**config.mk**
```make
export PLATFORM = ihp-sg13g2
export DESIGN_NAME = instr_exec_ctrl
export DESIGN_NICKNAME = d
export VERILOG_FILES = /design/src/rtl/instr_exec_ctrl.sv
export SDC_FILE = /design/constraint.sdc
export NUM_CORES = 1
export LEC_CHECK = 0
export ABC_AREA = 1
export BUFFER_PORTS_ARGS = -buffer_cell sg13g2_buf_1
export CORE_ASPECT_RATIO = 0.5
export CORE_MARGIN = 20
export CORE_UTILIZATION = 58
export CTS_BUF_LIST = sg13g2_buf_4 sg13g2_buf_8
export DETAILED_ROUTE_END_ITERATION = 6
export PLACE_DENSITY_LB_ADDON = 0.15
export SLEW_MARGIN = 20
export SYNTH_ARGS = -nofsm -noshare
export SYNTH_HDL_FRONTEND = slang
export SYNTH_SLANG_ARGS = --single-unit
```
**constraint.sdc**
```tcl
create_clock -name clk -period 1.8 [get_ports clk]
set_input_delay 0.18 -clock clk [delete_from_list [all_inputs] [get_ports clk]]
set_output_delay 0.18 -clock clk [all_outputs]
set_load 0.02 [all_outputs]
```
**src/rtl/instr_exec_ctrl.sv**
```systemverilog
// Four-state (IDLE/READ/EXEC/WB) controller that executes one 8-bit
// instruction at a time against an external 4-entry register file.
module instr_exec_ctrl (
  input  logic       clk,
  input  logic       rst,
  input  logic       instr_valid,
  input  logic [7:0] instr,
  output logic       instr_ready,
  input  logic [7:0] rs1_data,
  input  logic [7:0] rs2_data,
  output logic       rf_we,
  output logic [1:0] rf_rd,
  output logic [1:0] rf_rs1,
  output logic [1:0] rf_rs2,
  output logic [7:0] rf_wd,
  output logic       retire,
  output logic       zero_flag,
  output logic       carry_flag,
  output logic       busy
);

  localparam int unsigned DW = 8;

  localparam logic [1:0] OP_ADD = 2'b00;
  localparam logic [1:0] OP_SUB = 2'b01;
  localparam logic [1:0] OP_AND = 2'b10;

  typedef enum logic [1:0] {
    IDLE = 2'd0,
    READ = 2'd1,
    EXEC = 2'd2,
    WB   = 2'd3
  } state_t;

  state_t        state;
  state_t        state_next;
  logic          accept;

  logic [DW-1:0] instr_q;
  logic [DW-1:0] op_a;
  logic [DW-1:0] op_b;
  logic [DW-1:0] result_q;
  logic          carry_q;
  logic          carry_wr_q;

  logic [DW:0]   sum;
  logic [DW-1:0] alu_res;
  logic          alu_carry;
  logic          alu_carry_wr;

  // Register indices always come from the latched instruction.
  assign rf_rd  = instr_q[5:4];
  assign rf_rs1 = instr_q[3:2];
  assign rf_rs2 = instr_q[1:0];

  // State register.
  always_ff @(posedge clk) begin
    if (rst) state <= IDLE;
    else     state <= state_next;
  end

  // Next-state logic; accept marks the instruction handshake.
  always_comb begin
    state_next = state;
    accept     = 1'b0;
    case (state)
      IDLE: begin
        if (instr_valid) begin
          state_next = READ;
          accept     = 1'b1;
        end
      end
      READ:    state_next = EXEC;
      EXEC:    state_next = WB;
      WB:      state_next = IDLE;
      default: state_next = IDLE;
    endcase
  end

  // ALU over the captured operands; AND/LI do not touch carry.
  always_comb begin
    sum          = {1'b0, op_a} + {1'b0, op_b};
    alu_res      = '0;
    alu_carry    = 1'b0;
    alu_carry_wr = 1'b0;
    case (instr_q[7:6])
      OP_ADD: begin
        alu_res      = sum[DW-1:0];
        alu_carry    = sum[DW];
        alu_carry_wr = 1'b1;
      end
      OP_SUB: begin
        alu_res      = op_a - op_b;
        alu_carry    = (op_a < op_b);
        alu_carry_wr = 1'b1;
      end
      OP_AND:  alu_res = op_a & op_b;
      default: alu_res = {4'b0000, instr_q[3:0]};
    endcase
  end

  // Instruction latch, operand capture and result register.
  always_ff @(posedge clk) begin
    if (rst) begin
      instr_q    <= '0;
      op_a       <= '0;
      op_b       <= '0;
      result_q   <= '0;
      carry_q    <= 1'b0;
      carry_wr_q <= 1'b0;
    end else begin
      if (accept) instr_q <= instr;
      if (state == READ) begin
        op_a <= rs1_data;
        op_b <= rs2_data;
      end
      if (state == EXEC) begin
        result_q   <= alu_res;
        carry_q    <= alu_carry;
        carry_wr_q <= alu_carry_wr;
      end
    end
  end

  // Registered outputs decoded from the upcoming state; flags commit on leaving WB.
  always_ff @(posedge clk) begin
    if (rst) begin
      instr_ready <= 1'b1;
      busy        <= 1'b0;
      rf_we       <= 1'b0;
      retire      <= 1'b0;
      rf_wd       <= '0;
      zero_flag   <= 1'b0;
      carry_flag  <= 1'b0;
    end else begin
      instr_ready <= (state_next == IDLE);
      busy        <= (state_next != IDLE);
      rf_we       <= (state_next == WB);
      retire      <= (state_next == WB);
      rf_wd       <= (state_next == WB) ? alu_res : DW'(0);
      if (state == WB) begin
        zero_flag <= (result_q == DW'(0));
        if (carry_wr_q) carry_flag <= carry_q;
      end
    end
  end

endmodule
```
# == Word level (Yosys, flattened, before mapping) ==
# Index checks and enable logic that the tools add are counted.
# op_classes
addsub,2
n_mul,0
div,0
order_cmp,1
eq_ne,6
n_shift,0
mux,7
n_bitwise,2
n_reduce_logical,8
# ops
operator,count
one-hot mux 8 bit (3 select lines),1
adder 8 x 8 -> 9 bit,1
AND 8 bit,1
equality test 2 bit (second input constant),4
logical NOT 8 bit,1
less-than comparator 8 bit,1
one-hot mux 2 bit (4 select lines),1
subtractor 8 bit,1
logical NOT 2 bit,3
equality test 2 x 1 -> 1 bit (second input constant),2
OR reduction 2 bit,2
2-to-1 mux 1 bit,3
2-to-1 mux 2 bit,1
one-hot mux 1 bit (2 select lines),1
AND reduction 2 bit,1
nonzero test 2 bit,1
inverter 1 bit,1
# word_totals
reg_bits,49
latch_bits,0
ram_bits,0
rom_bits,0
out_inout_bits,20
n_memories,0

# == Longest topological paths before layout ==
# Gate-level depths: netlist of the first run.
# depth
depth_word,5
ltp_mapped,19
mapped_depth_nobuf,19

# == Least setup slack after synthesis of the first run ==
# No wires, ideal clock.
# synth_path
kind,register to register
start,reg op_a[1]
end,reg result_q[7]
setup_time_ns,0.118
t_arrival_ns,1.169
setup_slack_ns,0.513
path_stages_with_launch,19
n_path_buf,0
period_less_slack_ns,1.287
path_cell_list,dfrbpq_1 > xnor2_1 > nand2_2 > nand2_2 > nand2_2 > nand2_2 > nand2_2 > nand2_2 > nand2_2 > nand2_2 > nand2_2 > nand2_2 > nand2_2 > nand2_2 > a21oi_2 > nand2_1 > nand2_2 > nand2_2 > nand2_2
# synth_between
elab_chain_cells,2
word_cells_on_any_way,3
# synth_lines
element,line_no,text
"start, declared",40,logic [DW-1:0] op_a;
"start signal, assigned",114,op_a <= rs1_data;
subtractor 8 bit or adder 8 x 8 -> 9 bit (tied branches),"93, 82",
one-hot mux 8 bit (3 select lines) (*),86,case (instr_q[7:6])
"end signal, assigned",118,result_q <= alu_res;
"end, declared",42,logic [DW-1:0] result_q;
# Every way passes the cells marked *; elsewhere a longest branch is shown, timed or not.
# A chain may end at the register's enable or synchronous reset.

# == Worst setup path after layout of the first run ==
# layout_path
start,reg op_a[1]
end,reg result_q[6]
# The elaborated chain is that of the path after synthesis.

==> results of run 1 <==
-- placed cells by master, fill, tap and decap left out, drive strengths merged --
cell type	n
xor2	3
nor2b	2
tiehi	49
o21ai	41
and2	1
inv	58
nor2	17
buf	70
a21o	1
nor4	2
xnor2	5
nand2b	2
a21oi	34
and3	2
nor3	1
dfrbpq	49
nand2	53
a22oi	3
nand3b	1
nand3	29
-- cells by family after synthesis --
kind of cell / count (synthesis)
xor+xnor: 8
simple gates: 110
flops: 49
compound gates: 79
other cells: 1
buf+inv: 67
-- metal layers --
layer	track usage [%]	routed length (um)	vias up
Metal1	-	-	1213
Metal2	17.4	4400	962
Metal3	10.6	3640	52
Metal4	0.214	232	2
Metal5	0	2	-
-- state kept, by name, indices dropped and copies added (netlist names), 2 cells and up --
register	flops
instr_q	8
op_a	8
op_b	8
result_q	8
rf_wd	8
state	2
-- layout make-up --
cell class	count	area (um^2)
Timing Repair Buffer	61	443
Inverter	51	278
Clock buffer	9	131
Clock inverter	7	38.1
Tie cell	49	356
Sequential cell	49	2400
Multi-Input combinational cell	197	1850
Fill cell	382	2140
-- where the power goes --
part / total, mW / internal, mW / switching, mW
clock: 0.436 / 0.196 / 0.240
combinational: 0.418 / 0.139 / 0.279
sequential: 1.62 / 1.58 / 0.0411
total: 2.47 / 1.91 / 0.560
-- metrics by stage --
step           power [mW]  setup WS (ns)  hold WS (ns)  instances
2_1_floorplan        1.94          0.513         0.233        362
3_3_place_gp         2.03          0.407         0.276        407
3_5_place_dp         2.05          0.309         0.280        407
4_1_cts              2.49          0.287        0.0781        423
5_1_grt              2.59          0.106        0.0743        423
6_report             2.47          0.291        0.0999        423
-- worst min path at each step --
stage / start / depth (start not counted) / end / slack (ns)
floorplan: rst / 1 / state[1]$_SDFF_PP0_ / 0.23
global placement: instr_q[4]$_SDFFE_PP0P_ / 2 / instr_q[4]$_SDFFE_PP0P_ / 0.28
detailed placement: carry_flag$_SDFFE_PP0P_ / 2 / carry_flag$_SDFFE_PP0P_ / 0.28
CTS: rs1_data[3] / 3 / op_a[3]$_SDFFE_PP0P_ / 0.08
global route: rs1_data[3] / 3 / op_a[3]$_SDFFE_PP0P_ / 0.07
finish: rs1_data[3] / 3 / op_a[3]$_SDFFE_PP0P_ / 0.1
-- worst register-to-register path, stage by stage, from the launching register on --
cell	delay, ns
dfrbpq_1	0.24
xnor2_1	0.22
nand2_2	0.09
nand2_2	0.04
nand2_2	0.06
nand2_2	0.04
nand2_2	0.06
nand2_2	0.04
nand2_2	0.06
nand2_2	0.06
nand2_2	0.06
nand2_2	0.04
nand2_2	0.06
and3_1	0.10
nor3_2	0.13
o21ai_1	0.08
==> impl_results.md, run 1 <==
- Final total negative setup slack: 0 ns
- Remaining antenna violation count after routing: 0
- Internal reg-to-reg setup slack: around 0.29 ns
- Placer's final routability congestion estimate: 0.518
- Worst reg-to-reg path cell count: 15
- Classification of the worst-slack hold path: input pin to flip-flop
- Number of well taps: 0
- Vias in the first global route: roughly 2200
- Number of antenna violations at the first check in global routing: 0
- Multiplexer fraction of the synthesized cell area: 0%
- Main combinational cell family by area after synthesis: simple AND/OR/NAND/NOR gates
- Simple logic cell fraction of the synthesized area: 21.6%
- Critical-path cell with the highest stage delay: dfrbpq_1
- Clock tree root buffer cell: buf_4
- Vias post-DR: around 2200
- Final setup violating endpoints: 0
- RSZ-0062 raised after global routing: no
- Effective utilization at floorplan: 61.0%
- Status: finished, final reports clean
- Synthesized area: 4650 um^2
- CTS clock-pin slew for the worst setup and hold paths: ~0.050 ns
- Top cell types by occurrence after synthesis: inv_1 (51), dfrbpq_1 (49), o21ai_1 (41), a21oi_1 (33)
- Slew Limit Fails: 0
- Peak Freq: 663 MHz
- Cells along the critical path: xnor2_1, nand2_2, nand2_2, nand2_2, nand2_2, nand2_2, nand2_2, nand2_2, nand2_2, nand2_2, nand2_2, nand2_2, and3_1, nor3_2, o21ai_1
- Overall routed net length: slightly above 8 mm
- Number of distinct library cells after synthesis: 22
- Post-route clock skew: 0.00877 ns
- Starting DRC count in detailed routing: roughly 130
- Total of cells resized after clock tree synthesis: 0
- Setup crit end kind: flip-flop
- Die area: between 15000 and 20000 um^2
- Post-route DRC violation count: 0
- Power density of the placed cells: between 400 and 500 nW/um^2
- Highest net fanout along the worst path: 5
- Last element of the critical path: result_q[6]$_SDFFE_PP0P_
- Post-CTS Setup Inserts: 0
- Via density: around 5.3
- Required time at the worst-slack endpoint: 1.91 ns
- Die height: ~100 um
- Clock sink count: 49
- Global-route congestion overflow total: 0
- Max-cap viol count: 0
- Clock Latency Late Sink: 0.24 ns
- Finished layout cell area: approximately 5500 um^2
- Flops & latches, synth: 49
- Maximum single-stage delay on the critical path: roughly 0.24 ns
- Share of cells above drive strength 1: 9.93%
- Post-layout net count: 445
- Clock tree from TritonCTS: built
- Most numerous cell on the critical path: nand2_2
- Clk buf depth: 2
- Final period util: a little over four fifths
- H-tree levels: 3
- Number of antenna cells inserted: 0
- Area overhead of the layout relative to synthesis: 18.1%
- Yosys warns: 1
- Least-Margin Pin Slew: ~0.36 ns
- WL per Instance: ~20 um
- Syn Inst Count: about 310
- Wire length of the first global-routing pass: around 13 mm
- Mean Syn Cell Area: 14.8 um^2
- Cell area after placement: ~5300 um^2
- Placement row count: 16
- Worst endpoint data arrival time: about 1.6 ns
- Core Footprint: between 7000 and 8000 um^2
- Number of buffer and inverter stages on the critical path: 0
- Overall fraction of global-route tracks in use: between 6 and 7%
- Num CTS Buffers: 9
- Element type at the critical path start: flip-flop
- Relative slew slack: 85.8%
- Top-Level Pins: 47
- Post-synthesis sequential area ratio: 51.6%
- Reg2reg start: op_a[1]$_SDFFE_PP0P_
- First-pass iteration count of the detailed router: 4
- Synthesized-area fraction occupied by ao, oa, aoi and oai cells: 15.7%
- DPL Wire Length: about 6.8 mm
- Share of the synthesized netlist area taken by xor and xnor gates: about 2.5%
- Number of buffers added on ports: 46
- Min Tclk post-route: 1.51 ns
- Synth area leaders: dfrbpq_1 (52%), o21ai_1 (8.0%), nand2_2 (6.8%)
- Post-layout utilization of the core: ~70%
- Die Span X: 167 um
- Prevailing post-synth register cell: dfrbpq_1
- Maximum number of pins on one net before global-route repair: 9
- Destination of the worst register-to-register timing path: result_q[6]$_SDFFE_PP0P_
- Cell type with the highest aggregate area in the netlist: dfrbpq_1
- Worst-case vdd ir drop: approximately 4.6 mV
- # hold bufs at CTS: 0
- Share of Yosys cell area claimed by the top area cell type: between 50% and 60%
- Pins over their fanout limit: 0
- Worst path depth: 15
- Largest delay contributor family on the critical path: simple AND/OR/NAND/NOR gates
- Worst Setup SP: op_a[1]$_SDFFE_PP0P_
- Worst setup path class: flip-flop to flip-flop
- Most used standard cell by instance count after synthesis: inv_1
- Leakage Power: between 150 and 200 nW
- Count of endpoints failing hold in the final timing report: 0
(Power assumes the default switching activity.)
==> inputs of run 2 (changes only) <==
Settings changed: ABC_AREA 1 to 0, CORE_UTILIZATION 58 to 54.
Clock period 1.8 ns to 1.35 ns, I/O delays scaled along.
==> impl_results.md, run 2 <==
- Status: finished, violations left
- Violated checks: negative setup slack
- Die Span X: between 150 and 200 um
- Clock sink count: 49
- Yosys warns: 1
- Hold Path Depth: 3
- Relative slew slack: ~90%
- # hold bufs at CTS: 0
- Worst-case vdd ir drop: 14.4 mV
- Most numerous cell on the critical path: o21ai_1
- Number of buffers added on ports: 46
- Min Tclk post-route: about 1.4 ns
- Syn Inst Count: between 300 and 400
- Simple logic cell fraction of the synthesized area: 27.5%
- DPL Wire Length: ~9.0 mm
- Worst hold margin: 0.124 ns
- Internal power consumption: 2.74 mW
- Reg power frac: around three fifths
- Critical-path cell with the highest stage delay: dfrbpq_2
- Share of the synthesized netlist area taken by xor and xnor gates: approximately 2.6%
- Number of antenna violations at the first check in global routing: 0
- Top cell types by occurrence after synthesis: nand2_1 (67), dfrbpq_1 (49), a21oi_1 (40), nor2_1 (28), o21ai_1 (25)
- Effective utilization at floorplan: between 50% and 60%
- Number of distinct library cells after synthesis: 36
- Share of cells above drive strength 1: around 7.7%
- Number of well taps: 0
- Final period util: 104%
- Synthesized-area fraction occupied by ao, oa, aoi and oai cells: 18.4%
- Post-route clock skew: 0.00534 ns
- Top-Level Pins: 47
- Vias post-DR: roughly 2900
- Maximum number of pins on one net before global-route repair: 9
- Clk buf depth: 2
- Clock tree from TritonCTS: built
- Placer's final routability congestion estimate: around 0.53
- Post-layout net count: around 540
- Switching power total: slightly below 0.7 mW
- Cells along the critical path: a22oi_1, o21ai_1, buf_4, buf_1, a221oi_1, or3_1, o21ai_1, a21oi_1, or4_1
- Clock tree root buffer cell: buf_8
- Flops & latches, synth: between 40 and 50
- Least-Margin Pin Slew: 0.260 ns
- Final setup violating endpoints: 8
- Peak Freq: between 700 and 800 MHz
- Clock Latency Late Sink: about 0.18 ns
- Core Footprint: between 9000 and 10000 um^2
- Combined area of the multi-input logic cells: 2770 um^2
- Cell type with the highest aggregate area in the netlist: dfrbpq_1
- Power density of the placed cells: 514 nW/um^2
- Global-route congestion overflow total: 0
- Vias in the first global route: between 2000 and 3000
- Setup slack of the critical path after layout: -0.0560 ns
- Overall fraction of global-route tracks in use: 7.67%
- Starting DRC count in detailed routing: around 150
- Worst endpoint data arrival time: between 1 and 1.5 ns
- Post-synthesis sequential area ratio: a little over two fifths
- Num CTS Buffers: 9
- Leakage Power: around 220 nW
- Synth area leaders: dfrbpq_1 (43%), nand2_1 (8.8%), a21oi_1 (6.6%)
- Area overhead of the layout relative to synthesis: 20.5%
- Mean Syn Cell Area: 14.6 um^2
- Multiplexer fraction of the synthesized cell area: 0.986%
- Number of antenna cells inserted: 0
- Fraction of power consumed by combinational cells: 12.8%
- Pins over their fanout limit: 0
- Post-layout utilization of the core: 68.6%
- Via density: around 5.6
- Most used standard cell by instance count after synthesis: nand2_1
- Element type at the critical path start: flip-flop
- Remaining antenna violation count after routing: 0
- Die area: 20400 um^2
- RSZ-0062 raised after global routing: yes
- Share of Yosys cell area claimed by the top area cell type: a little over two fifths
- Sequential standard cell area: 2410 um^2
- Net switching fraction of the power: approximately a fifth
- Post-route DRC violation count: 0
- Classification of the worst-slack hold path: input pin to flip-flop
- Leading cell type in the layout, fill and taps excluded: buf_1
- Required time at the worst-slack endpoint: 1.40 ns
- Slew Limit Fails: 0
- Post-place setup slack: -0.0867 ns
- Count of endpoints failing hold in the final timing report: 0
- Most frequent cells in the layout: buf_1 (100), nand2_1 (66), tiehi (49), dfrbpq_1 (42), a21oi_1 (39)
- WL per Instance: 21.7 um
- Placement row count: 18
- Main combinational cell family by area after synthesis: simple AND/OR/NAND/NOR gates
- Prevailing post-synth register cell: dfrbpq_1
- Worst reg-to-reg path cell count: 9
- Setup crit end kind: flip-flop
- Synthesized area: roughly 5500 um^2
- H-tree levels: 3
- Die height: roughly 110 um
- Filler cell count in the final layout: ~500
- Highest net fanout along the worst path: 8
- Overall routed net length: ~11 mm
- Clock power share: approximately a quarter
- CTS clock-pin slew for the worst setup and hold paths: 0.03 ns
- Worst setup path class: flip-flop to flip-flop
- Wire length of the first global-routing pass: between 15 and 20 mm
- Maximum single-stage delay on the critical path: ~0.2 ns
- First-pass iteration count of the detailed router: 4
- Max-cap viol count: 0
==> run 2: cells by family (layout without fill, tap and decap cells) <==
logic type | Yosys count | after routing
AND/OR/NAND/NOR | 178 | 178
AO/OA/AOI/OAI | 98 | 98
flip-flops | 49 | 49
buffers and inverters | 39 | 133
XOR/XNOR | 10 | 10
multiplexers | 3 | 3
other | 1 | 49
==> run 2: final timing paths <==
check	from	to	slack (ns)
worst min register to register	result_q[2]$_SDFFE_PP0P_	result_q[2]$_SDFFE_PP0P_	0.29
worst max register to register	op_b[1]$_SDFFE_PP0P_	result_q[6]$_SDFFE_PP0P_	-0.06
worst min-delay path	instr[7]	instr_q[7]$_SDFFE_PP0P_	0.12
worst max-delay path	op_b[1]$_SDFFE_PP0P_	result_q[6]$_SDFFE_PP0P_	-0.06
==> run 2: per-layer routing <==
metal,track usage [%],wire length (um),up-vias
Metal1,-,-,1556
Metal2,17.4,5270,1293
Metal3,13.3,5520,82
Metal4,0.542,466,2
Metal5,0,1,-
==> run 2: metrics by stage <==
stage | power (mW) | instances | TNS [ns] | area, um^2
floorplan | 2.41 | 426 | 0 | 5870
global placement | 2.51 | 494 | -0.00193 | 6260
detailed placement | 2.53 | 494 | -0.456 | 6260
CTS | 3.43 | 516 | -0.0300 | 6600
global route | 3.55 | 520 | -1.18 | 6650
finish | 3.42 | 520 | -0.260 | 6650
==> run 2: layout make-up <==
class	instances	area share (%)
multi-input combinational	289	41.7
sequential	49	36.3
timing repair buffer	109	12.2
tie	49	5.35
clock buffer	9	3.19
inverter	8	0.736
clock inverter	7	0.573
==> run 2: power groups by stage <==
stage	registers [mW]	clock network (mW)	logic (mW)
floorplan	2.10	0	0.308
global placement	2.11	0	0.403
detailed placement	2.11	0	0.415
CTS	2.10	0.909	0.423
global route	2.10	0.959	0.487
finish	2.10	0.885	0.438
==> run 2: worst max-delay path: cells and delay by family (launching register included) <==
kind	cells	cell delay, ns
AOI/OAI and AO/OA	5	0.48
DFF	1	0.20
buffers and inverters	2	0.23
and+or+nand+nor	2	0.37
==> run 2: repair_timing <==
action / in CTS / in global routing
endpoints found under the setup margin: 9 / 13
setup buffers: 6 / 5
pin swaps: 16 / 15
resized for setup: 13 / 8
==> inputs of run 3 (changes only) <==
Settings changed: SETUP_SLACK_MARGIN set to 0.05.
==> impl_results.md, run 3 (synthesis gave the netlist of run 2 again) <==
- Number of well taps: 0
- Setup slack of the critical path after layout: -0.0572 ns
- Clock Latency Late Sink: approximately 0.18 ns
- Number of antenna cells inserted: 0
- Share of cells above drive strength 1: under 10%
- Most frequent cells in the layout: buf_1 (97), nand2_1 (66), tiehi (49), dfrbpq_1 (41), a21oi_1 (39)
- Power density of the placed cells: between 500 and 600 nW/um^2
- Leakage Power: ~220 nW
- Leading cell type in the layout, fill and taps excluded: buf_1
- Die Span X: approximately 180 um
- First-pass iteration count of the detailed router: 4
- Maximum number of pins on one net before global-route repair: 9
- Setup crit end kind: flip-flop
- Clock tree from TritonCTS: built
- Wire length of the first global-routing pass: 18.3 mm
- Overall fraction of global-route tracks in use: under 10%
- # hold bufs at CTS: 0
- Worst reg-to-reg path cell count: 9
- Required time at the worst-slack endpoint: between 1 and 1.5 ns
- Overall power consumption: between 3 and 4 mW
- Internal reg-to-reg setup slack: -0.06 ns
- Vias post-DR: just under 3000
- Final period util: 104%
- Min Tclk post-route: 1.41 ns
- Post-layout net count: 542
- Number of antenna violations at the first check in global routing: 0
- Post-route DRC violation count: 0
- Min-Delay Endpoint: instr_q[7]$_SDFFE_PP0P_
- Number of buffers added on ports: 46
- CTS clock-pin slew for the worst setup and hold paths: approximately 0.030 ns
- Pins over their fanout limit: 0
- DPL Wire Length: between 9 and 10 mm
- Vias in the first global route: between 3000 and 4000
- Worst-case vdd ir drop: ~14 mV
- Post-route clock skew: about 0.0056 ns
- Reg2reg start: op_b[1]$_SDFFE_PP0P_
- Starting DRC count in detailed routing: approximately 150
- Remaining antenna violation count after routing: 0
- Finished layout cell area: about 6700 um^2
- Die area: a little over 20000 um^2
- H-tree levels: 3
- Classification of the worst-slack hold path: input pin to flip-flop
- Element type at the critical path start: flip-flop
- Placement row count: 18
- Global-route congestion overflow total: 0
- Clock tree root buffer cell: buf_8
- Effective utilization at floorplan: 56.9%
- Hold Path Depth: 3
- Clk buf depth: 2
- Die height: approximately 110 um
- Core Footprint: between 9000 and 10000 um^2
- Final setup violating endpoints: 9
- Top-Level Pins: between 40 and 50
- Violated checks: negative setup slack
- WL per Instance: around 22 um
- RSZ-0062 raised after global routing: yes
- Status: finished, violations left
- Destination of the worst register-to-register timing path: result_q[6]$_SDFFE_PP0P_
- Peak Freq: between 700 and 800 MHz
- Highest net fanout along the worst path: 8
- Overall routed net length: around 11 mm
- Num CTS Buffers: 9
- Least-Margin Pin Slew: between 0.2 and 0.25 ns
- Max-cap viol count: 0
- Clock sink count: roughly 50
- Placer's final routability congestion estimate: 0.525
- Post-place setup slack: -0.0867 ns
- Filler cell count in the final layout: around 490
- Cell area after placement: between 6000 and 7000 um^2
- Via density: between 5 and 6
- Relative slew slack: between 90% and 100%
- Worst setup path class: flip-flop to flip-flop
- Final total negative setup slack: -0.220 ns
- Start point of the worst hold path: instr[7]
- Area overhead of the layout relative to synthesis: 21.1%
- Worst endpoint data arrival time: 1.46 ns
- Slew Limit Fails: 0
- Count of endpoints failing hold in the final timing report: 0
[run 3: cell count changes in the layout (fill, tap and decap cells not counted)]
| cell | change |
|---|---|
| buf_1 | -3 |
| buf_8 | +2 |
| and2_1 | +1 |
| and2_2 | -1 |
| buf_2 | +1 |
| dfrbpq_1 | -1 |
| dfrbpq_2 | +1 |
[run 3: power breakdown]
part	switching [mW]	internal [mW]	total [mW]
sequential	0.0399	2.06	2.10
clock	0.380	0.506	0.887
combinational	0.265	0.178	0.443
[run 3: what timing repair did]
action                                 in CTS  in global routing
gates resized for setup                    18                  8
pin swaps                                  19                  9
gates cloned                                0                  0
endpoints found under the hold margin       0                  0
setup buffers                               8                  2
setup endpoints to repair                  10                 13
[run 3: per-layer routing]
| metal | routed length (um) | vias to the layer above | share of wire, % | global-route usage (%) |
|---|---|---|---|---|
| Metal4 | 598 | 0 | 5.3 | 0.565 |
| Metal5 | 0 | - | 0 | 0 |
| Metal3 | 5530 | 100 | 49 | 13.3 |
| Metal2 | 5200 | 1299 | 46 | 17.6 |
| Metal1 | - | 1558 | - | - |
[run 3: worst max path at each step]
stage	start	endpoint	slack [ns]	cells past startpoint
after floorplan	op_a[0]$_SDFFE_PP0P_	result_q[7]$_SDFFE_PP0P_	0.08	9
after global placement	op_a[2]$_SDFFE_PP0P_	result_q[5]$_SDFFE_PP0P_	-0.002	7
after detailed placement	op_a[1]$_SDFFE_PP0P_	result_q[4]$_SDFFE_PP0P_	-0.09	8
final	op_b[1]$_SDFFE_PP0P_	result_q[6]$_SDFFE_PP0P_	-0.06	9
after CTS	op_b[0]$_SDFFE_PP0P_	result_q[6]$_SDFFE_PP0P_	-0.01	8
after global routing	op_b[1]$_SDFFE_PP0P_	rf_wd[7]$_SDFF_PP0_	-0.15	10
[run 3: stage by stage]
| stage | hold slack [ns] | utilization, % | instances |
|---|---|---|---|
| floorplan | 0.241 | - | 426 |
| global placement | 0.272 | 64.6 | 494 |
| detailed placement | 0.278 | 64.6 | 494 |
| CTS | 0.114 | 68.4 | 518 |
| global route | 0.117 | 68.9 | 520 |
| finish | 0.123 | 68.9 | 520 |
[run 3: final cells by class]
class                           count  area [um^2]  area share, %
Multi-Input combinational cell    289         2770           41.4
Clock inverter                      7         38.1          0.570
Clock buffer                        9          212           3.18
Timing Repair Buffer              109          847           12.7
Sequential cell                    49         2410           36.1
Tie cell                           49          356           5.32
Inverter                            8         49.0          0.733
[run 3: critical path, cell delays in order, from the launching register on]
cell      delay (ns)
dfrbpq_2        0.20
a22oi_1         0.07
o21ai_1         0.16
buf_4           0.16
buf_1           0.07
a221oi_1        0.10
or3_1           0.17
o21ai_1         0.05
a21oi_1         0.09
or4_1           0.20
